### src/rtl/ahbl_arb_if.sv
// Signal bundle around the two-requester AHB-Lite arbiter: both requester ports plus the
// shared address/data/response port towards the AHB-to-APB bridge.
interface ahbl_arb_if #(
  parameter int ADDR_W = 32,
  parameter int DATA_W = 32
) ();
  logic              m0_req;
  logic              m0_gnt;
  logic [ADDR_W-1:0] m0_haddr;
  logic [1:0]        m0_htrans;
  logic [2:0]        m0_hsize;
  logic [2:0]        m0_hburst;
  logic [3:0]        m0_hprot;
  logic              m0_hwrite;
  logic [DATA_W-1:0] m0_hwdata;
  logic [DATA_W-1:0] m0_hrdata;
  logic              m0_hready;
  logic              m0_hresp;

  logic              m1_req;
  logic              m1_gnt;
  logic [ADDR_W-1:0] m1_haddr;
  logic [1:0]        m1_htrans;
  logic [2:0]        m1_hsize;
  logic [2:0]        m1_hburst;
  logic [3:0]        m1_hprot;
  logic              m1_hwrite;
  logic [DATA_W-1:0] m1_hwdata;
  logic [DATA_W-1:0] m1_hrdata;
  logic              m1_hready;
  logic              m1_hresp;

  logic              hsel;
  logic [ADDR_W-1:0] haddr;
  logic [1:0]        htrans;
  logic [2:0]        hsize;
  logic [2:0]        hburst;
  logic [3:0]        hprot;
  logic              hwrite;
  logic [DATA_W-1:0] hwdata;
  logic [DATA_W-1:0] hrdata;
  logic              hready;
  logic              hresp;

  // Handshake: a requester raises mN_req and holds it while it has work; mN_gnt marks
  // address-phase ownership, and a beat is accepted on an edge where mN_gnt, htrans[1] and hready are all 1.

  // Arbiter view: requester address phases and the slave response come in, grants and the shared bus go out.
  modport slave (
    input  m0_req, m0_haddr, m0_htrans, m0_hsize, m0_hburst, m0_hprot, m0_hwrite, m0_hwdata,
    output m0_gnt, m0_hrdata, m0_hready, m0_hresp,
    input  m1_req, m1_haddr, m1_htrans, m1_hsize, m1_hburst, m1_hprot, m1_hwrite, m1_hwdata,
    output m1_gnt, m1_hrdata, m1_hready, m1_hresp,
    output hsel, haddr, htrans, hsize, hburst, hprot, hwrite, hwdata,
    input  hrdata, hready, hresp
  );

  // Environment view: the two upstream masters and the downstream slave.
  modport master (
    output m0_req, m0_haddr, m0_htrans, m0_hsize, m0_hburst, m0_hprot, m0_hwrite, m0_hwdata,
    input  m0_gnt, m0_hrdata, m0_hready, m0_hresp,
    output m1_req, m1_haddr, m1_htrans, m1_hsize, m1_hburst, m1_hprot, m1_hwrite, m1_hwdata,
    input  m1_gnt, m1_hrdata, m1_hready, m1_hresp,
    input  hsel, haddr, htrans, hsize, hburst, hprot, hwrite, hwdata,
    output hrdata, hready, hresp
  );
endinterface

### src/rtl/ahbl_arb.sv
// Two-requester AHB-Lite arbiter/mux: round-robin ownership at transfer boundaries,
// address mux by owner, write-data mux and error routing by data-phase owner.
module ahbl_arb #(
  parameter int ADDR_W = 32,
  parameter int DATA_W = 32
) (
  input  logic       hclk,
  input  logic       hresetn,
  ahbl_arb_if.slave  bus,
  output logic [1:0] dbg_state
);

  typedef enum logic [1:0] {
    IDLE = 2'd0,
    OWN0 = 2'd1,
    OWN1 = 2'd2
  } state_t;

  state_t     state_q, state_d;
  logic       last_q, last_d;
  logic       used_q, used_d;
  logic       dph_vld_q;
  logic       dph_own_q;
  logic       own_req;
  logic       handover;

  always_ff @(posedge hclk or negedge hresetn) begin
    if (!hresetn) begin
      state_q <= IDLE;
      last_q  <= 1'b1;
      used_q  <= 1'b0;
    end else begin
      state_q <= state_d;
      last_q  <= last_d;
      used_q  <= used_d;
    end
  end

  // Address-phase mux: zero latency, everything forced to 0 when nobody owns the bus.
  always_comb begin
    bus.hsel   = 1'b0;
    bus.haddr  = {ADDR_W{1'b0}};
    bus.htrans = 2'b00;
    bus.hsize  = 3'b000;
    bus.hburst = 3'b000;
    bus.hprot  = 4'b0000;
    bus.hwrite = 1'b0;
    own_req    = 1'b0;
    case (state_q)
      OWN0: begin
        bus.hsel   = 1'b1;
        bus.haddr  = bus.m0_haddr;
        bus.htrans = bus.m0_htrans;
        bus.hsize  = bus.m0_hsize;
        bus.hburst = bus.m0_hburst;
        bus.hprot  = bus.m0_hprot;
        bus.hwrite = bus.m0_hwrite;
        own_req    = bus.m0_req;
      end
      OWN1: begin
        bus.hsel   = 1'b1;
        bus.haddr  = bus.m1_haddr;
        bus.htrans = bus.m1_htrans;
        bus.hsize  = bus.m1_hsize;
        bus.hburst = bus.m1_hburst;
        bus.hprot  = bus.m1_hprot;
        bus.hwrite = bus.m1_hwrite;
        own_req    = bus.m1_req;
      end
      default: ;
    endcase
  end

  // Only an IDLE beat may end a tenure, so SEQ/BUSY keep a burst together.
  assign handover = bus.hready && (bus.htrans == 2'b00) && (used_q || !own_req);

  always_comb begin
    state_d = state_q;
    last_d  = last_q;
    used_d  = used_q;
    if (bus.hready) begin
      case (state_q)
        IDLE: begin
          if (bus.m0_req && bus.m1_req) state_d = last_q ? OWN0 : OWN1;
          else if (bus.m0_req)          state_d = OWN0;
          else if (bus.m1_req)          state_d = OWN1;
        end
        OWN0: begin
          if (handover) begin
            if (bus.m1_req)      state_d = OWN1;
            else if (bus.m0_req) state_d = OWN0;
            else                 state_d = IDLE;
          end
        end
        OWN1: begin
          if (handover) begin
            if (bus.m0_req)      state_d = OWN0;
            else if (bus.m1_req) state_d = OWN1;
            else                 state_d = IDLE;
          end
        end
        default: state_d = IDLE;
      endcase
      if (state_d != state_q)        used_d = 1'b0;
      else if (bus.htrans == 2'b10)  used_d = 1'b1;
      if (state_d == OWN0)      last_d = 1'b0;
      else if (state_d == OWN1) last_d = 1'b1;
    end
  end

  // Data-phase owner trails the address phase by one accepted beat.
  always_ff @(posedge hclk or negedge hresetn) begin
    if (!hresetn) begin
      dph_vld_q <= 1'b0;
      dph_own_q <= 1'b0;
    end else if (bus.hready) begin
      dph_vld_q <= bus.htrans[1];
      if (bus.htrans[1]) dph_own_q <= (state_q == OWN1);
    end
  end

  assign bus.hwdata    = !dph_vld_q ? {DATA_W{1'b0}} : (dph_own_q ? bus.m1_hwdata : bus.m0_hwdata);
  assign bus.m0_gnt    = (state_q == OWN0);
  assign bus.m1_gnt    = (state_q == OWN1);
  assign bus.m0_hresp  = bus.hresp & dph_vld_q & !dph_own_q;
  assign bus.m1_hresp  = bus.hresp & dph_vld_q & dph_own_q;
  assign bus.m0_hrdata = bus.hrdata;
  assign bus.m1_hrdata = bus.hrdata;
  assign bus.m0_hready = bus.hready;
  assign bus.m1_hready = bus.hready;
  assign dbg_state     = state_q;

endmodule

### src/flat_wrapper.sv
// flat-port wrapper written by rule: the top's interface ports become plain ports
module ahbl_arb_flat 
#(
  parameter int ADDR_W = 32,
  parameter int DATA_W = 32
)
  (hclk, hresetn, dbg_state, bus_m0_req, bus_m0_haddr, bus_m0_htrans, bus_m0_hsize, bus_m0_hburst, bus_m0_hprot, bus_m0_hwrite, bus_m0_hwdata, bus_m0_gnt, bus_m0_hrdata, bus_m0_hready, bus_m0_hresp, bus_m1_req, bus_m1_haddr, bus_m1_htrans, bus_m1_hsize, bus_m1_hburst, bus_m1_hprot, bus_m1_hwrite, bus_m1_hwdata, bus_m1_gnt, bus_m1_hrdata, bus_m1_hready, bus_m1_hresp, bus_hsel, bus_haddr, bus_htrans, bus_hsize, bus_hburst, bus_hprot, bus_hwrite, bus_hwdata, bus_hrdata, bus_hready, bus_hresp);
  ahbl_arb_if #(.ADDR_W(ADDR_W), .DATA_W(DATA_W)) bus_i ();
  input  logic hclk;
  input  logic hresetn;
  output logic [1:0] dbg_state;
  input wire logic [$bits(bus_i.m0_req)-1:0] bus_m0_req;
  input wire logic [$bits(bus_i.m0_haddr)-1:0] bus_m0_haddr;
  input wire logic [$bits(bus_i.m0_htrans)-1:0] bus_m0_htrans;
  input wire logic [$bits(bus_i.m0_hsize)-1:0] bus_m0_hsize;
  input wire logic [$bits(bus_i.m0_hburst)-1:0] bus_m0_hburst;
  input wire logic [$bits(bus_i.m0_hprot)-1:0] bus_m0_hprot;
  input wire logic [$bits(bus_i.m0_hwrite)-1:0] bus_m0_hwrite;
  input wire logic [$bits(bus_i.m0_hwdata)-1:0] bus_m0_hwdata;
  output wire logic [$bits(bus_i.m0_gnt)-1:0] bus_m0_gnt;
  output wire logic [$bits(bus_i.m0_hrdata)-1:0] bus_m0_hrdata;
  output wire logic [$bits(bus_i.m0_hready)-1:0] bus_m0_hready;
  output wire logic [$bits(bus_i.m0_hresp)-1:0] bus_m0_hresp;
  input wire logic [$bits(bus_i.m1_req)-1:0] bus_m1_req;
  input wire logic [$bits(bus_i.m1_haddr)-1:0] bus_m1_haddr;
  input wire logic [$bits(bus_i.m1_htrans)-1:0] bus_m1_htrans;
  input wire logic [$bits(bus_i.m1_hsize)-1:0] bus_m1_hsize;
  input wire logic [$bits(bus_i.m1_hburst)-1:0] bus_m1_hburst;
  input wire logic [$bits(bus_i.m1_hprot)-1:0] bus_m1_hprot;
  input wire logic [$bits(bus_i.m1_hwrite)-1:0] bus_m1_hwrite;
  input wire logic [$bits(bus_i.m1_hwdata)-1:0] bus_m1_hwdata;
  output wire logic [$bits(bus_i.m1_gnt)-1:0] bus_m1_gnt;
  output wire logic [$bits(bus_i.m1_hrdata)-1:0] bus_m1_hrdata;
  output wire logic [$bits(bus_i.m1_hready)-1:0] bus_m1_hready;
  output wire logic [$bits(bus_i.m1_hresp)-1:0] bus_m1_hresp;
  output wire logic [$bits(bus_i.hsel)-1:0] bus_hsel;
  output wire logic [$bits(bus_i.haddr)-1:0] bus_haddr;
  output wire logic [$bits(bus_i.htrans)-1:0] bus_htrans;
  output wire logic [$bits(bus_i.hsize)-1:0] bus_hsize;
  output wire logic [$bits(bus_i.hburst)-1:0] bus_hburst;
  output wire logic [$bits(bus_i.hprot)-1:0] bus_hprot;
  output wire logic [$bits(bus_i.hwrite)-1:0] bus_hwrite;
  output wire logic [$bits(bus_i.hwdata)-1:0] bus_hwdata;
  input wire logic [$bits(bus_i.hrdata)-1:0] bus_hrdata;
  input wire logic [$bits(bus_i.hready)-1:0] bus_hready;
  input wire logic [$bits(bus_i.hresp)-1:0] bus_hresp;
  assign bus_i.m0_req = bus_m0_req;
  assign bus_i.m0_haddr = bus_m0_haddr;
  assign bus_i.m0_htrans = bus_m0_htrans;
  assign bus_i.m0_hsize = bus_m0_hsize;
  assign bus_i.m0_hburst = bus_m0_hburst;
  assign bus_i.m0_hprot = bus_m0_hprot;
  assign bus_i.m0_hwrite = bus_m0_hwrite;
  assign bus_i.m0_hwdata = bus_m0_hwdata;
  assign bus_m0_gnt = bus_i.m0_gnt;
  assign bus_m0_hrdata = bus_i.m0_hrdata;
  assign bus_m0_hready = bus_i.m0_hready;
  assign bus_m0_hresp = bus_i.m0_hresp;
  assign bus_i.m1_req = bus_m1_req;
  assign bus_i.m1_haddr = bus_m1_haddr;
  assign bus_i.m1_htrans = bus_m1_htrans;
  assign bus_i.m1_hsize = bus_m1_hsize;
  assign bus_i.m1_hburst = bus_m1_hburst;
  assign bus_i.m1_hprot = bus_m1_hprot;
  assign bus_i.m1_hwrite = bus_m1_hwrite;
  assign bus_i.m1_hwdata = bus_m1_hwdata;
  assign bus_m1_gnt = bus_i.m1_gnt;
  assign bus_m1_hrdata = bus_i.m1_hrdata;
  assign bus_m1_hready = bus_i.m1_hready;
  assign bus_m1_hresp = bus_i.m1_hresp;
  assign bus_hsel = bus_i.hsel;
  assign bus_haddr = bus_i.haddr;
  assign bus_htrans = bus_i.htrans;
  assign bus_hsize = bus_i.hsize;
  assign bus_hburst = bus_i.hburst;
  assign bus_hprot = bus_i.hprot;
  assign bus_hwrite = bus_i.hwrite;
  assign bus_hwdata = bus_i.hwdata;
  assign bus_i.hrdata = bus_hrdata;
  assign bus_i.hready = bus_hready;
  assign bus_i.hresp = bus_hresp;
  ahbl_arb #(.ADDR_W(ADDR_W), .DATA_W(DATA_W)) u_core (.hclk(hclk), .hresetn(hresetn), .bus(bus_i), .dbg_state(dbg_state));
endmodule
### config.mk
export PLATFORM = ihp-sg13g2
export DESIGN_NAME = ahbl_arb_flat
export DESIGN_NICKNAME = d
export VERILOG_FILES = /design/src/rtl/ahbl_arb_if.sv /design/src/rtl/ahbl_arb.sv /design/src/flat_wrapper.sv
export SDC_FILE = /design/constraint.sdc
export NUM_CORES = 1
export LEC_CHECK = 0
export ABC_AREA = 1
export BUFFER_PORTS_ARGS = -buffer_cell sg13g2_buf_2
export CORE_MARGIN = 20
export CORE_UTILIZATION = 31
export DETAILED_ROUTE_END_ITERATION = 16
export PLACE_DENSITY_LB_ADDON = 0.25
export SETUP_SLACK_MARGIN = 0.1
export SLEW_MARGIN = 20
export SYNTH_ARGS = -nofsm -noshare
export SYNTH_HDL_FRONTEND = slang
export SYNTH_SLANG_ARGS = --single-unit
### constraint.sdc
create_clock -name hclk -period 1.24 [get_ports hclk]
set_input_delay 0.124 -clock hclk [delete_from_list [all_inputs] [get_ports hclk]]
set_output_delay 0.124 -clock hclk [all_outputs]
set_load 0.01 [all_outputs]
### ihp-sg13g2_excerpts/config.mk
# Excerpt of ihp-sg13g2/config.mk
# A value set with ?= is a default, which the design's own settings replace.
export DONT_USE_CELLS += \
sg13g2_lgcp_1 \
sg13g2_sighold \
sg13g2_slgcp_1 \
sg13g2_dfrbp_2
export IO_PLACER_V ?= Metal2
export IO_PLACER_H ?= Metal3
export MIN_ROUTING_LAYER    ?= Metal2
export MAX_ROUTING_LAYER    ?= Metal5
### ihp-sg13g2_excerpts/tech.lef
# Excerpt of ihp-sg13g2/lef/sg13g2_tech.lef
LAYER Metal2
  TYPE ROUTING ;
  DIRECTION VERTICAL ;
  PITCH 0.48 ;
  WIDTH 0.20 ;
END Metal2
LAYER Metal3
  TYPE ROUTING ;
  DIRECTION HORIZONTAL ;
  PITCH 0.42 ;
  WIDTH 0.20 ;
END Metal3
LAYER Metal4
  TYPE ROUTING ;
  DIRECTION VERTICAL ;
  PITCH 0.48 ;
  WIDTH 0.20 ;
END Metal4
LAYER Metal5
  TYPE ROUTING ;
  DIRECTION HORIZONTAL ;
  PITCH 0.42 ;
  WIDTH 0.20 ;
END Metal5
# Excerpt of ihp-sg13g2/lef/sg13g2_stdcell.lef
SITE CoreSite
  CLASS CORE ;
  SIZE 0.48 BY 3.78 ;
END CoreSite
### ihp-sg13g2_excerpts/setRC.tcl
# Excerpt of ihp-sg13g2/setRC.tcl
# Resistance in kohm and capacitance in pF, per um of wire. Final timing uses extracted values instead.
set_layer_rc -layer Metal2 -resistance 2.53519E-03 -capacitance 1.69121E-04
set_layer_rc -layer Metal3 -resistance 1.54329E-03 -capacitance 1.82832E-04
set_layer_rc -layer Metal4 -resistance 6.31424E-04 -capacitance 1.66454E-04
set_layer_rc -layer Metal5 -resistance 6.84051E-04 -capacitance 8.57431E-05
set_wire_rc -signal -resistance 2.07259E-03 -capacitance 1.73072E-04
set_wire_rc -clock -resistance 2.48603E-03 -capacitance 1.44812E-04
### ihp-sg13g2_excerpts/cells.lib
/* An excerpt, not the whole library; the values are those that the flow read. It holds, for a
   selection of cell families, the type with the most instances after synthesis of the first run.
   Some cells of the worst setup path after synthesis of the first run are included. Delay tables
   are given for some arcs of that path. Other cells, attributes and tables are omitted. */
/* ihp-sg13g2/lib/sg13g2_stdcell_typ_1p20V_25C.lib */
library (sg13g2_stdcell_typ_1p20V_25C) {
  delay_model : table_lookup;
  capacitive_load_unit (1,pf);
  leakage_power_unit : "1pW";
  time_unit : "1ns";
  voltage_unit : "1V";
  input_threshold_pct_fall : 50;
  input_threshold_pct_rise : 50;
  nom_temperature : 25;
  nom_voltage : 1.2;
  output_threshold_pct_fall : 50;
  output_threshold_pct_rise : 50;
  slew_lower_threshold_pct_fall : 20;
  slew_lower_threshold_pct_rise : 20;
  slew_upper_threshold_pct_fall : 80;
  slew_upper_threshold_pct_rise : 80;
  operating_conditions (sg13g2_stdcell_typ_1p20V_25C) {
    process : 1;
    temperature : 25;
    voltage : 1.2;
  }
  lu_table_template (TIMING_DELAY_7x7ds1) {
    variable_1 : input_net_transition;
    variable_2 : total_output_net_capacitance;
  }
  cell (sg13g2_buf_1) {
    area : 7.2576;
    cell_leakage_power : 110.317;
    pin (X) {
      direction : "output";
      function : "A";
    }
    pin (A) {
      direction : "input";
      capacitance : 0.00226339;
    }
  }
  cell (sg13g2_dfrbpq_1) {
    area : 48.9888;
    pin (Q) {
      direction : "output";
      function : "IQ";
      timing () {
        related_pin : "CLK";
        timing_sense : non_unate;
        timing_type : rising_edge;
        cell_fall (TIMING_DELAY_7x7ds1) {
          index_1 ("0.0186, 0.0966, 0.174, 0.3294, 0.6408, 1.263, 2.5074");
          index_2 ("0.001, 0.0234, 0.039, 0.0648, 0.108, 0.18, 0.3");
          values ( \
            "0.154285, 0.209118, 0.243731, 0.300859, 0.396453, 0.555453, 0.820278", \
            "0.191894, 0.246853, 0.281603, 0.338701, 0.434144, 0.593605, 0.857955", \
            "0.217177, 0.272107, 0.306819, 0.363899, 0.459339, 0.618299, 0.883161", \
            "0.253708, 0.308658, 0.343414, 0.400468, 0.495945, 0.654813, 0.919667", \
            "0.304544, 0.359502, 0.394272, 0.451322, 0.546755, 0.705678, 0.97054", \
            "0.373717, 0.428682, 0.463415, 0.520528, 0.615938, 0.774976, 1.03977", \
            "0.460282, 0.51517, 0.549932, 0.607023, 0.702482, 0.861511, 1.12629" \
          );
        }
      }
    }
    pin (CLK) {
      direction : "input";
      capacitance : 0.00276968;
    }
    pin (D) {
      direction : "input";
      capacitance : 0.00141962;
    }
    pin (RESET_B) {
      direction : "input";
      capacitance : 0.00508666;
    }
    ff (IQ,IQN) {
      clear : "RESET_B'";
      clocked_on : "CLK";
      next_state : "D";
    }
  }
  cell (sg13g2_inv_1) {
    area : 5.4432;
    cell_leakage_power : 63.0032;
    pin (Y) {
      direction : "output";
      function : "!(A)";
    }
    pin (A) {
      direction : "input";
      capacitance : 0.00286745;
    }
  }
  cell (sg13g2_nand2_1) {
    area : 7.2576;
    cell_leakage_power : 81.2456;
    pin (Y) {
      direction : "output";
      function : "!(A*B)";
    }
    pin (A) {
      direction : "input";
      capacitance : 0.00288593;
    }
    pin (B) {
      direction : "input";
      capacitance : 0.00297812;
    }
  }
  cell (sg13g2_nand3_1) {
    area : 9.072;
    pin (Y) {
      direction : "output";
      function : "!(A*B*C)";
      timing () {
        related_pin : "B";
        timing_sense : negative_unate;
        timing_type : combinational;
        cell_fall (TIMING_DELAY_7x7ds1) {
          index_1 ("0.0186, 0.0966, 0.174, 0.3294, 0.6408, 1.263, 2.5074");
          index_2 ("0.001, 0.0234, 0.039, 0.0648, 0.108, 0.18, 0.3");
          values ( \
            "0.0533148, 0.188643, 0.281644, 0.435409, 0.692412, 1.12095, 1.83511", \
            "0.0793009, 0.223065, 0.316535, 0.470481, 0.727995, 1.15692, 1.87092", \
            "0.0964369, 0.254611, 0.349713, 0.504202, 0.761771, 1.19054, 1.9057", \
            "0.119542, 0.308527, 0.411013, 0.569884, 0.82877, 1.25777, 1.97299", \
            "0.151558, 0.395689, 0.514605, 0.689952, 0.960926, 1.39386, 2.10871", \
            "0.19783, 0.52577, 0.675432, 0.886294, 1.19177, 1.65365, 2.38264", \
            "0.268195, 0.709684, 0.911292, 1.18024, 1.55747, 2.09096, 2.88425" \
          );
        }
      }
    }
    pin (A) {
      direction : "input";
      capacitance : 0.00287977;
    }
    pin (B) {
      direction : "input";
      capacitance : 0.00300949;
    }
    pin (C) {
      direction : "input";
      capacitance : 0.00297917;
    }
  }
  cell (sg13g2_nor2_2) {
    area : 10.8864;
    pin (Y) {
      direction : "output";
      function : "!(A+B)";
      timing () {
        related_pin : "A";
        timing_sense : negative_unate;
        timing_type : combinational;
        cell_fall (TIMING_DELAY_7x7ds1) {
          index_1 ("0.0186, 0.0966, 0.174, 0.3294, 0.6408, 1.263, 2.5074");
          index_2 ("0.001, 0.0234, 0.039, 0.0648, 0.108, 0.18, 0.3");
          values ( \
            "0.0236448, 0.0508169, 0.0683908, 0.097183, 0.145152, 0.224997, 0.357875", \
            "0.0488899, 0.091966, 0.11369, 0.145627, 0.195128, 0.275196, 0.407952", \
            "0.0630889, 0.119788, 0.147083, 0.184969, 0.24015, 0.323685, 0.457255", \
            "0.0821447, 0.160538, 0.196736, 0.246165, 0.313683, 0.409898, 0.552432", \
            "0.107761, 0.21851, 0.269656, 0.336558, 0.427792, 0.549322, 0.718819", \
            "0.140389, 0.295625, 0.369342, 0.466302, 0.592059, 0.759088, 0.979223", \
            "0.180284, 0.392225, 0.497334, 0.637543, 0.821696, 1.05597, 1.36156" \
          );
        }
      }
    }
    pin (A) {
      direction : "input";
      capacitance : 0.00580332;
    }
    pin (B) {
      direction : "input";
      capacitance : 0.00560432;
    }
  }
  cell (sg13g2_o21ai_1) {
    area : 9.072;
    cell_leakage_power : 126.64;
    pin (Y) {
      direction : "output";
      function : "!((A1+A2)*B1)";
    }
    pin (A1) {
      direction : "input";
      capacitance : 0.00337155;
    }
    pin (A2) {
      direction : "input";
      capacitance : 0.0033406;
    }
    pin (B1) {
      direction : "input";
      capacitance : 0.00320963;
    }
  }
}
Use of the excerpt's cells after synthesis of the first run --
Instances and area:
- buf_1 | number 88, area 638.7 um^2
- inv_1 | number 83, area 451.8 um^2
- o21ai_1 | number 80, area 725.8 um^2
- nand2_1 | number 60, area 435.5 um^2
- nand3_1 | number 7, area 63.5 um^2
- dfrbpq_1 | number 6, area 293.9 um^2
- nor2_2 | number 2, area 21.8 um^2
- other types (12) | number 51, area 479.0 um^2
- total | number 377, area 3109.8 um^2

Worst setup path after synthesis of the first run, arc by arc --
Ideal clock, no wire load.
Launch: path kind register -> register, clock arrival at the launching flip-flop 0.0000 ns
Arcs:
- dfrbpq_1 | arc CLK->Q, edge in and out rise->fall, input slew 0.0000 ns, load capacitance 0.0298 pF, arc delay 0.2143 ns, arrival at the output 0.2143 ns
- inv_4 | arc A->Y, edge in and out fall->rise, input slew 0.0977 ns, load capacitance 0.0210 pF, arc delay 0.0519 ns, arrival at the output 0.2662 ns
- nand2_2 | arc A->Y, edge in and out rise->fall, input slew 0.0422 ns, load capacitance 0.0082 pF, arc delay 0.0509 ns, arrival at the output 0.3172 ns
- o21ai_1 | arc A2->Y, edge in and out fall->rise, input slew 0.0489 ns, load capacitance 0.0188 pF, arc delay 0.1970 ns, arrival at the output 0.5142 ns
- nor2_2 | arc A->Y, edge in and out rise->fall, input slew 0.2185 ns, load capacitance 0.0085 pF, arc delay 0.0897 ns, arrival at the output 0.6039 ns
- nand3_1 | arc A->Y, edge in and out fall->rise, input slew 0.0599 ns, load capacitance 0.0060 pF, arc delay 0.0548 ns, arrival at the output 0.6587 ns
- nand3_1 | arc B->Y, edge in and out rise->fall, input slew 0.0475 ns, load capacitance 0.0054 pF, arc delay 0.0900 ns, arrival at the output 0.7487 ns
- and2_1 | arc A->X, edge in and out fall->fall, input slew 0.0722 ns, load capacitance 0.0054 pF, arc delay 0.0906 ns, arrival at the output 0.8393 ns
- a21o_1 | arc B1->X, edge in and out fall->fall, input slew 0.0290 ns, load capacitance 0.0014 pF, arc delay 0.0957 ns, arrival at the output 0.9350 ns
At the end point: arrival 0.9350 ns, data required time 1.1211 ns, slack 0.1861 ns

==> results_dict.tcl, run 1 <==
set metrics [dict create \
    min_from "bus_hready" \
    clock_latency_ps 160 \
    yosysMostFrequentCell "buf_1" \
    drive_above_1_share_pct 48.5 \
    floorplan.initialDensity_pct 33.0 \
    worst_pin_slew_ps 169 \
    avgViaCountPerCell 4.85 \
    timing.final.crit_share_pct 91.6 \
    cts_root_buf "buf_4" \
    setup_viol 0 \
    clock.fmax_mhz 880 \
    p_leak_nw 291 \
    yosysWarnings 1 \
    yosysUniqueCellTypes 19 \
    grt_pass1_wl_mm 21.2 \
    critPathArrivalTime_ps 1170 \
    r2r_end "u_core.used_q$_DFFE_PN0P_" \
    ys_ff_latch 6 \
    drv_fanout 0 \
    synth_area_leaders "o21ai_1 (23%), buf_1 (21%), inv_1 (15%), nand2_1 (14%), a21oi_1 (9.9%)" \
    drc_errors 0 \
    intPower_mw 1.80 \
    critPathRequiredTime_ps 1280 \
    wl_metal2_mm 7.30 \
    drv_slew 0 \
    cp_max_fo 6 \
    multiInputGateArea_mm2 0.00173 \
    fin_nets 784 \
    p_sw_mw 1.55 \
    pwr-share-comb_pct 82.8 \
    hpwlAfterDp_mm 13.6 \
    ant_nets 0 \
    yosysTopAreaCell "o21ai_1" \
    via_count 2861 \
    grt_max_degree 9 \
    finalSetupTns_ps 0 \
    drt-total-wl_mm 14.9 \
    holdPathEnd "u_core.dbg_state[1]$_DFFE_PN0P_" \
    cts_buffers 3 \
    wl_metal4_um 459 \
    ys_seq_area_share_pct 9.45 \
    ctsHtreeMaxLevel 1 \
    synth_commonest_cells "buf_1 (88), inv_1 (83), o21ai_1 (80), nand2_1 (60), a21oi_1 (34)" \
    sw_frac_of_total_pct 46.3 \
    die-area_mm2 0.0196 \
    route.metal3.wl_mm 7.11 \
    portBuffers 245 \
    rows 25 \
    skew_ps 2.00 \
    critPathCaptureType "register" \
    rsz0062_at_grt "true" \
    start_kind "register" \
    clockBufferDepth 2 \
    clock-sinks 6 \
    tap-cell-count 0 \
    grt_pass1_vias 2787 \
    syn_to_final_growth_pct 72.6 \
    netlist_area_mm2 0.00311 \
    antenna_found_initial 0 \
    p_per_area_mw_per_mm2 624 \
    finalHoldViolCount 0 \
    n_antenna_cell 0 \
    seq_area_um2 299 \
    hold_depth 2 \
    fillCellCount 593 \
    grt_usage_pct 9.86 \
    outcome "finished clean" \
    die_y_um 140 \
    path_class "register to register" \
    syn_nets 569 \
    syn_avg_cell_area_um2 8.25 \
    maxCapViolCount 0 \
    fin_util_pct 56.9 \
    ff2ff_path_depth 12 \
    die_w_um 140 \
    io_pins 342 \
    relSlewSlack_pct 93.3 \
    rr_startpoint "u_core.dbg_state[0]$_DFFE_PN0P_" \
    r2r_setup_slack_ps 100 \
    avgRoutedWirePerCell_um 25.2 \
    overflow 0 \
    cts_tree "done" \
    hold_path_class "primary input to register" \
    clkPwrFrac_pct 3.9 \
    core-area_mm2 0.00943 \
    vdd_drop_max_mv 9.09 \
    seqPwrFrac_pct 13.2 \
    yosys_most_used_dff "dfrbpq_1" \
    cts_hold_buffers 0 \
    synth_top_area_share_pct 23.3 \
    clk_pin_slew_worst_paths_ps 30 \
    period_needed_ps 1140 \
    gp_congestion 0.668 \
    drtIter0Drc 112 \
    first_pass_iters 5 \
    syn-instance-count 377 \
]
registers in the layout, indices dropped and copies added, names as in the netlist:
name              flops
u_core.dph_own_q      1
u_core.last_q         1
u_core.dbg_state      2
u_core.dph_vld_q      1
u_core.used_q         1
cells by family after synthesis:
family / count (synthesis) / share of synthesized area, %
buf+inv: 172 / 35.4
compound gates: 117 / 34.5
simple gates: 82 / 20.7
flops: 6 / 9.45
routing by layer:
layer	part of all wire, %	up-vias	GRT usage (%)
Metal2	49	1272	23.1
Metal4	3.1	2	0.573
Metal1	-	1524	-
Metal3	48	63	16.6
Metal5	0.013	-	0
power by group through the flow:
stage / clock network (mW) / logic, mW / registers (mW)
global route: 0.145 / 3.03 / 0.453
CTS: 0.136 / 2.52 / 0.443
detailed placement: 0 / 2.43 / 0.448
global placement: 0 / 2.41 / 0.443
finish: 0.132 / 2.77 / 0.443
floorplan: 0 / 1.24 / 0.413
worst max path at each step:
stage	startpoint	end	slack (ps)
floorplan	u_core.dbg_state[0]$_DFFE_PN0P_	u_core.last_q$_DFFE_PN1P_	190
finish	u_core.dbg_state[0]$_DFFE_PN0P_	u_core.used_q$_DFFE_PN0P_	100
global placement	u_core.dbg_state[0]$_DFFE_PN0P_	u_core.used_q$_DFFE_PN0P_	140
global route	u_core.dbg_state[1]$_DFFE_PN0P_	u_core.used_q$_DFFE_PN0P_	30
CTS	u_core.dbg_state[0]$_DFFE_PN0P_	u_core.used_q$_DFFE_PN0P_	100
detailed placement	u_core.dbg_state[0]$_DFFE_PN0P_	u_core.used_q$_DFFE_PN0P_	40
stage by stage:
step / setup WS [ps] / instances / hold WS [ps] / power (mW) / area, µm²
after global placement: 139 / 572 / 248 / 2.85 / 5030
final: 104 / 590 / 154 / 3.35 / 5370
after global routing: 29.3 / 590 / 180 / 3.63 / 5370
after CTS: 103 / 582 / 157 / 3.10 / 5150
after floorplan: 186 / 377 / 197 / 1.65 / 3110
after detailed placement: 40.5 / 572 / 248 / 2.88 / 5030
cell type report:
type	count	share of cell area, %
multi-input cells	199	32.3
clock buffers	3	0.811
flip-flops and latches	6	5.58
inverters	84	8.62
repair buffers	298	52.7
worst max-delay path: stages, from the launching register on:
cell      delay, ps
dfrbpq_2        200
inv_4            40
nand2_2          80
buf_1            90
buf_1            60
buf_1            70
nor2_1           70
nand3_1         100
nand3_1          80
nand2_1          70
nand2_2          50
nand2_2          50
a21oi_2          60
cells in the final DEF, fill, tap and decap left out:
cell | netlist | layout
buf_8 | 0 | 12
a21o_1 | 1 | 1
nand3_1 | 7 | 7
nand2b_2 | 1 | 1
o21ai_1 | 80 | 80
buf_1 | 88 | 30
a22oi_1 | 1 | 1
dfrbpq_2 | 0 | 3
nand2b_1 | 2 | 2
inv_1 | 83 | 83
buf_4 | 0 | 4
nand2_1 | 60 | 55
and3_1 | 1 | 1
nor2_1 | 5 | 5
a21oi_1 | 34 | 34
dfrbpq_1 | 6 | 3
buf_2 | 0 | 255
inv_4 | 1 | 1
nor2_2 | 2 | 2
nand2_2 | 2 | 7
a21oi_2 | 1 | 1
nor3_1 | 1 | 1
and2_1 | 1 | 1
timing repair:
| item | in CTS | in global routing |
|---|---|---|
| gates resized for setup | 12 | 24 |
| pin swaps | 3 | 7 |
| hold endpoints to repair | 0 | 0 |
| setup endpoints to repair | 44 | 60 |
| setup buffers | 7 | 8 |
No activity file was read; power rests on OpenSTA's default activity.
==> run 2: changes to the inputs <==
CELL_PAD_IN_SITES_DETAIL_PLACEMENT = 2   (was default)
CELL_PAD_IN_SITES_GLOBAL_PLACEMENT = 2   (was default)
CORE_UTILIZATION = 11   (was 31)
==> run 2 against run 1 <==
Power up 9.1%. Setup slack worse by 63 ps. Clock skew decreased by 1.5 ps. Final cell count shrank 0.51%. Core utilization is 37 points lower. Maximum frequency fell by 5.3%. Combinational power up 7.2%. Sequential share of layout area is 0.070 points lower. Global-route usage down 4.4 points.
==> results_dict.tcl, run 2 (synthesized netlist as in run 1, its figures left out) <==
set metrics [dict create \
    outcome "finished clean" \
    relSlewSlack_pct 90.5 \
    clockBufferDepth 2 \
    grt_pass1_wl_mm 26.1 \
    finalHoldViolCount 0 \
    vdd_drop_max_mv 5.12 \
    cp_max_fo 4 \
    final.setup.worst_slack_ps 40.9 \
    die-area_mm2 0.0433 \
    final_cells 587 \
    cts_root_buf "buf_8" \
    floorplan.initialDensity_pct 11.4 \
    p_leak_nw 1370 \
    worst_pin_slew_ps 237 \
    grt_pass1_vias 3329 \
    via_count 2851 \
    antenna_found_initial 0 \
    drt-total-wl_mm 18.8 \
    clock.fmax_mhz 834 \
    grt_usage_pct 5.47 \
    maxCapViolCount 0 \
    first_pass_iters 4 \
    die_w_um 208 \
    overflow 0 \
    wl_metal4_um 31 \
    ctsHtreeMaxLevel 1 \
    cts_tree "done" \
    path_class "register to register" \
    clock-sinks 6 \
    cts_buffers 3 \
    avgRoutedWirePerCell_um 32.0 \
    finalSetupTns_ps 0 \
    start_kind "register" \
    route.metal3.wl_mm 10.1 \
    skew_ps 0.553 \
    drc_errors 0 \
    period_needed_ps 1200 \
    clock_latency_ps 120 \
    avgViaCountPerCell 4.86 \
    timing.final.crit_share_pct 96.7 \
    layout_commonest_cell "buf_2" \
    io_pins 342 \
    core-area_mm2 0.0272 \
    dp_cells 569 \
    drive_above_1_share_pct 51.4 \
    hpwlAfterDp_mm 17.1 \
    ant_nets 0 \
    rows 43 \
    drtIter0Drc 78 \
    gp_congestion 0.620 \
    p_per_area_mw_per_mm2 668 \
    syn_to_final_growth_pct 75.8 \
    pre_cts_ws_ps -31.5 \
    n_antenna_cell 0 \
    hold_path_class "primary input to async pin" \
    portBuffers 245 \
    largest_reg_flops 2 \
    fin_nets 781 \
    final_cell_mix "buf_2 (257), inv_1 (82), o21ai_1 (80)" \
    drv_slew 0 \
    setup_viol 0 \
    critPathCaptureType "register" \
    grt_max_degree 9 \
    tap-cell-count 0 \
    drv_fanout 0 \
    clk_pin_slew_worst_paths_ps 20 \
    wl_metal2_mm 8.67 \
    rsz0062_at_grt "true" \
    cts_hold_buffers 0 \
    die_y_um 208 \
    critPathRequiredTime_ps 1240 \
    totalPowerFinal_mw 3.65 \
    critPathArrivalTime_ps 1200 \
]
[run 2: cell types whose count changed in the layout (fill, tap and decap cells not counted), sizes merged]
| cell | change |
|---|---|
| buf | -3 |
[run 2: worst paths after layout]
kind / start / to / slack (ps) / cells after the start
setup / recovery: u_core.dbg_state[0]$_DFFE_PN0P_ / u_core.last_q$_DFFE_PN1P_ / 40 / 10
hold / removal: hresetn / u_core.dbg_state[1]$_DFFE_PN0P_ / 240 / 1
setup reg to reg: u_core.dbg_state[0]$_DFFE_PN0P_ / u_core.last_q$_DFFE_PN1P_ / 40 / 10
hold reg to reg: u_core.used_q$_DFFE_PN0P_ / u_core.used_q$_DFFE_PN0P_ / 330 / 2
max in group asynchronous: hresetn / u_core.dph_own_q$_DFFE_PN0P_ / 980 / 1
min in group hclk: bus_hrdata[7] / bus_m0_hrdata[7] / 250 / 0
[run 2: power by group]
group | total (mW) | switching, mW | internal, mW
sequential | 0.459 | 0.0749 | 0.384
clock | 0.231 | 0.0528 | 0.177
combinational | 2.97 | 1.57 | 1.40
total | 3.65 | 1.70 | 1.96
[run 2: timing repair]
action,in CTS,in global routing
pin swaps,3,13
setup endpoints to repair,49,59
resized for setup,25,34
setup buffers,11,4
[run 2: per-stage QoR]
stage / hold WS [ps] / util, % / area, µm²
5_1_grt: 248 / 20.1 / 5470
4_1_cts: 239 / 19.3 / 5250
3_5_place_dp: 248 / 18.3 / 4990
3_3_place_gp: 248 / 18.3 / 4990
6_report: 238 / 20.1 / 5470
2_1_floorplan: 197 / - / 3110
[run 2: layout make-up]
cell class                      instances  area [µm²]
Clock buffer                            3        70.8
Fill cell                            2180       21800
Inverter                               84         464
Multi-Input combinational cell        199        1770
Sequential cell                         6         301
Timing Repair Buffer                  295        2870
[run 2: worst max-delay path, stage by stage (launching register included)]
cell and delay (ps):
dfrbpq_2 200, buf_8 80, nand3_1 50, nand3_1 140, nor2_2 120, nand3_1 140, nand2_1 70, nand2_2 70
nand2_2 40, nand2_2 50, a21o_1 110
[run 2: layer usage]
| metal | global-route usage, % | part of all wire [%] | vias to the layer above |
|---|---|---|---|
| Metal1 | - | - | 1518 |
| Metal2 | 11.5 | 46 | 1323 |
| Metal3 | 10.4 | 54 | 10 |
| Metal4 | 0.0104 | 0.16 | 0 |
| Metal5 | 0 | 0 | - |
==> run 3: changes to the inputs <==
ABC_AREA = default   (was 1)
CORE_UTILIZATION = 12   (was 11)
PLACE_DENSITY_LB_ADDON = 0.1   (was 0.25)
==> run 3 against run 2 <==
Count of clock-buffer cells in the layout unchanged. Register-to-register slack better by 200 ps. Critical path type is now register to output port. Synthesized area down 1.3%. Global-route usage up 0.081 points. Synthesized cell count down 23%. Die area down 7.8%. Flip-flop and latch count unchanged. Power down 7.5%.
==> results_dict.tcl, run 3 <==
set metrics [dict create \
    outcome "finished clean" \
    via_count 2424 \
    period_needed_ps 1070 \
    die_y_um 200 \
    synth_top_area_share_pct 19.5 \
    ctsHtreeMaxLevel 1 \
    drt-total-wl_mm 17.8 \
    setup_viol 0 \
    largest_reg_flops 2 \
    ff2ff_path_depth 5 \
    antenna_found_initial 0 \
    critPathRequiredTime_ps 1120 \
    drtIter0Drc 54 \
    finalHoldViolCount 0 \
    netlist_area_mm2 0.00307 \
    cts_tree "done" \
    route.metal3.wl_mm 9.42 \
    n_antenna_cell 0 \
    yosysUniqueCellTypes 28 \
    vdd_drop_max_mv 4.34 \
    cp_max_fo 8 \
    avgRoutedWirePerCell_um 35.8 \
    fillCellCount 1927 \
    skew_ps 0.224 \
    yosys_most_used_dff "dfrbpq_1" \
    synth_area_leaders "mux2_1 (20%), buf_1 (17%), a22oi_1 (16%), and2_1 (9.8%), dfrbpq_1 (9.6%)" \
    drv_slew 0 \
    rows 41 \
    rr_startpoint "u_core.dbg_state[0]$_DFFE_PN0P_" \
    cts_buffers 3 \
    fin_nets 692 \
    r2r_setup_slack_ps 240 \
    drive_above_1_share_pct 54.8 \
    synth_commonest_cells "buf_1 (70), inv_1 (47), a22oi_1 (45), and2_1 (33), mux2_1 (33)" \
    ys_seq_area_share_pct 9.59 \
    r2r_end "u_core.dph_own_q$_DFFE_PN0P_" \
    cts_root_buf "buf_8" \
    portBuffers 245 \
    final_cell_mix "buf_2 (254), inv_1 (47), a22oi_1 (45)" \
    overflow 0 \
    critPathArrivalTime_ps 950 \
    tap-cell-count 0 \
    drc_errors 0 \
    fin_util_pct 20.6 \
    first_pass_iters 4 \
    clock_latency_ps 120 \
    wl_metal4_um 60 \
    syn_avg_cell_area_um2 10.5 \
    clock-sinks 6 \
    maxCapViolCount 0 \
    p_leak_nw 1240 \
    ant_nets 0 \
    clock.fmax_mhz 932 \
    critPathCaptureType "output port" \
    floorplan.initialDensity_pct 12.4 \
    die_w_um 200 \
    grt_pass1_vias 2815 \
    io_pins 342 \
    syn_nets 484 \
    yosysMostFrequentCell "buf_1" \
    die-area_mm2 0.0400 \
    path_class "register to output port" \
    wl_metal2_mm 8.33 \
    yosysWarnings 1 \
    p_per_area_mw_per_mm2 664 \
    clk_pin_slew_worst_paths_ps 20 \
    worst_pin_slew_ps 166 \
    timing.final.crit_share_pct 86.6 \
    syn-instance-count 292 \
    cts_hold_buffers 0 \
    relSlewSlack_pct 93.4 \
    rsz0062_at_grt "true" \
    avgViaCountPerCell 4.87 \
    grt_usage_pct 5.55 \
    drv_fanout 0 \
    grt_max_degree 9 \
    ys_ff_latch 6 \
    finalSetupTns_ps 0 \
    layout_commonest_cell "buf_2" \
    yosysTopAreaCell "mux2_1" \
    grt_pass1_wl_mm 24.1 \
    syn_to_final_growth_pct 66.0 \
    gp_congestion 0.640 \
    hold_path_class "primary input to async pin" \
    core-area_mm2 0.0247 \
    start_kind "register" \
    clockBufferDepth 2 \
    hpwlAfterDp_mm 16.5 \
]
run 3: cells by family (layout without fill, tap and decap cells):
family	Yosys count	in the layout	share of synthesized area, %
XOR/XNOR	1	1	0.473
AND/OR/NAND/NOR	61	61	18.8
multiplexers	33	33	19.5
AO/OA/AOI/OAI	59	59	20.5
buffers and inverters	132	338	31.2
flip-flops	6	6	9.59
run 3: power breakdown:
group,switching [mW],internal (mW)
clock,0.0552,0.177
sequential,0.0430,0.365
combinational,1.33,1.40
run 3: worst max path at each step:
stage | end | start | slack (ps) | cells after the start
2_1_floorplan | u_core.dph_own_q$_DFFE_PN0P_ | u_core.dbg_state[1]$_DFFE_PN0P_ | 320 | 4
3_3_place_gp | bus_haddr[1] | u_core.dbg_state[0]$_DFFE_PN0P_ | 200 | 6
3_5_place_dp | bus_hprot[1] | u_core.dbg_state[0]$_DFFE_PN0P_ | 170 | 6
4_1_cts | bus_hsize[0] | u_core.dbg_state[0]$_DFFE_PN0P_ | 100 | 8
5_1_grt | bus_haddr[28] | u_core.dbg_state[0]$_DFFE_PN0P_ | 80 | 8
6_report | bus_hsize[0] | u_core.dbg_state[0]$_DFFE_PN0P_ | 170 | 8
run 3: cell type report:
class,count,area [µm²],area share [%]
inverters,47,256,5.02
flip-flops and latches,6,298,5.84
clock buffers,3,70.8,1.39
multi-input cells,154,1820,35.7
repair buffers,288,2650,52.0
run 3: metrics by stage:
stage | worst slack (ps) | total power, mW | cells | hold slack [ps] | cell area [µm²]
global placement | 195 | 3.11 | 491 | 248 | 4930
CTS | 105 | 3.39 | 495 | 240 | 5030
floorplan | 324 | 1.94 | 292 | 221 | 3070
detailed placement | 168 | 3.12 | 491 | 248 | 4930
global route | 84.0 | 3.70 | 498 | 248 | 5090
finish | 167 | 3.38 | 498 | 244 | 5090
run 3: worst max-delay path, cell delays in order, from the launching register on:
cell	delay, ps
dfrbpq_2	190
buf_8	80
nor2b_2	80
buf_8	100
buf_8	80
buf_2	90
a22oi_1	70
inv_1	40
buf_2	90
run 3: metal layers:
metal	track usage [%]	up-vias	share of wire [%]
Metal1	-	1318	-
Metal2	11.5	1091	47
Metal3	10.6	15	53
Metal4	0.101	0	0.34
Metal5	0	-	0
run 3: repair_timing:
action                                  CTS  global route
pin swaps                                 0             0
resized for setup                         8             9
setup buffers                             1             3
endpoints found under the setup margin   38            32
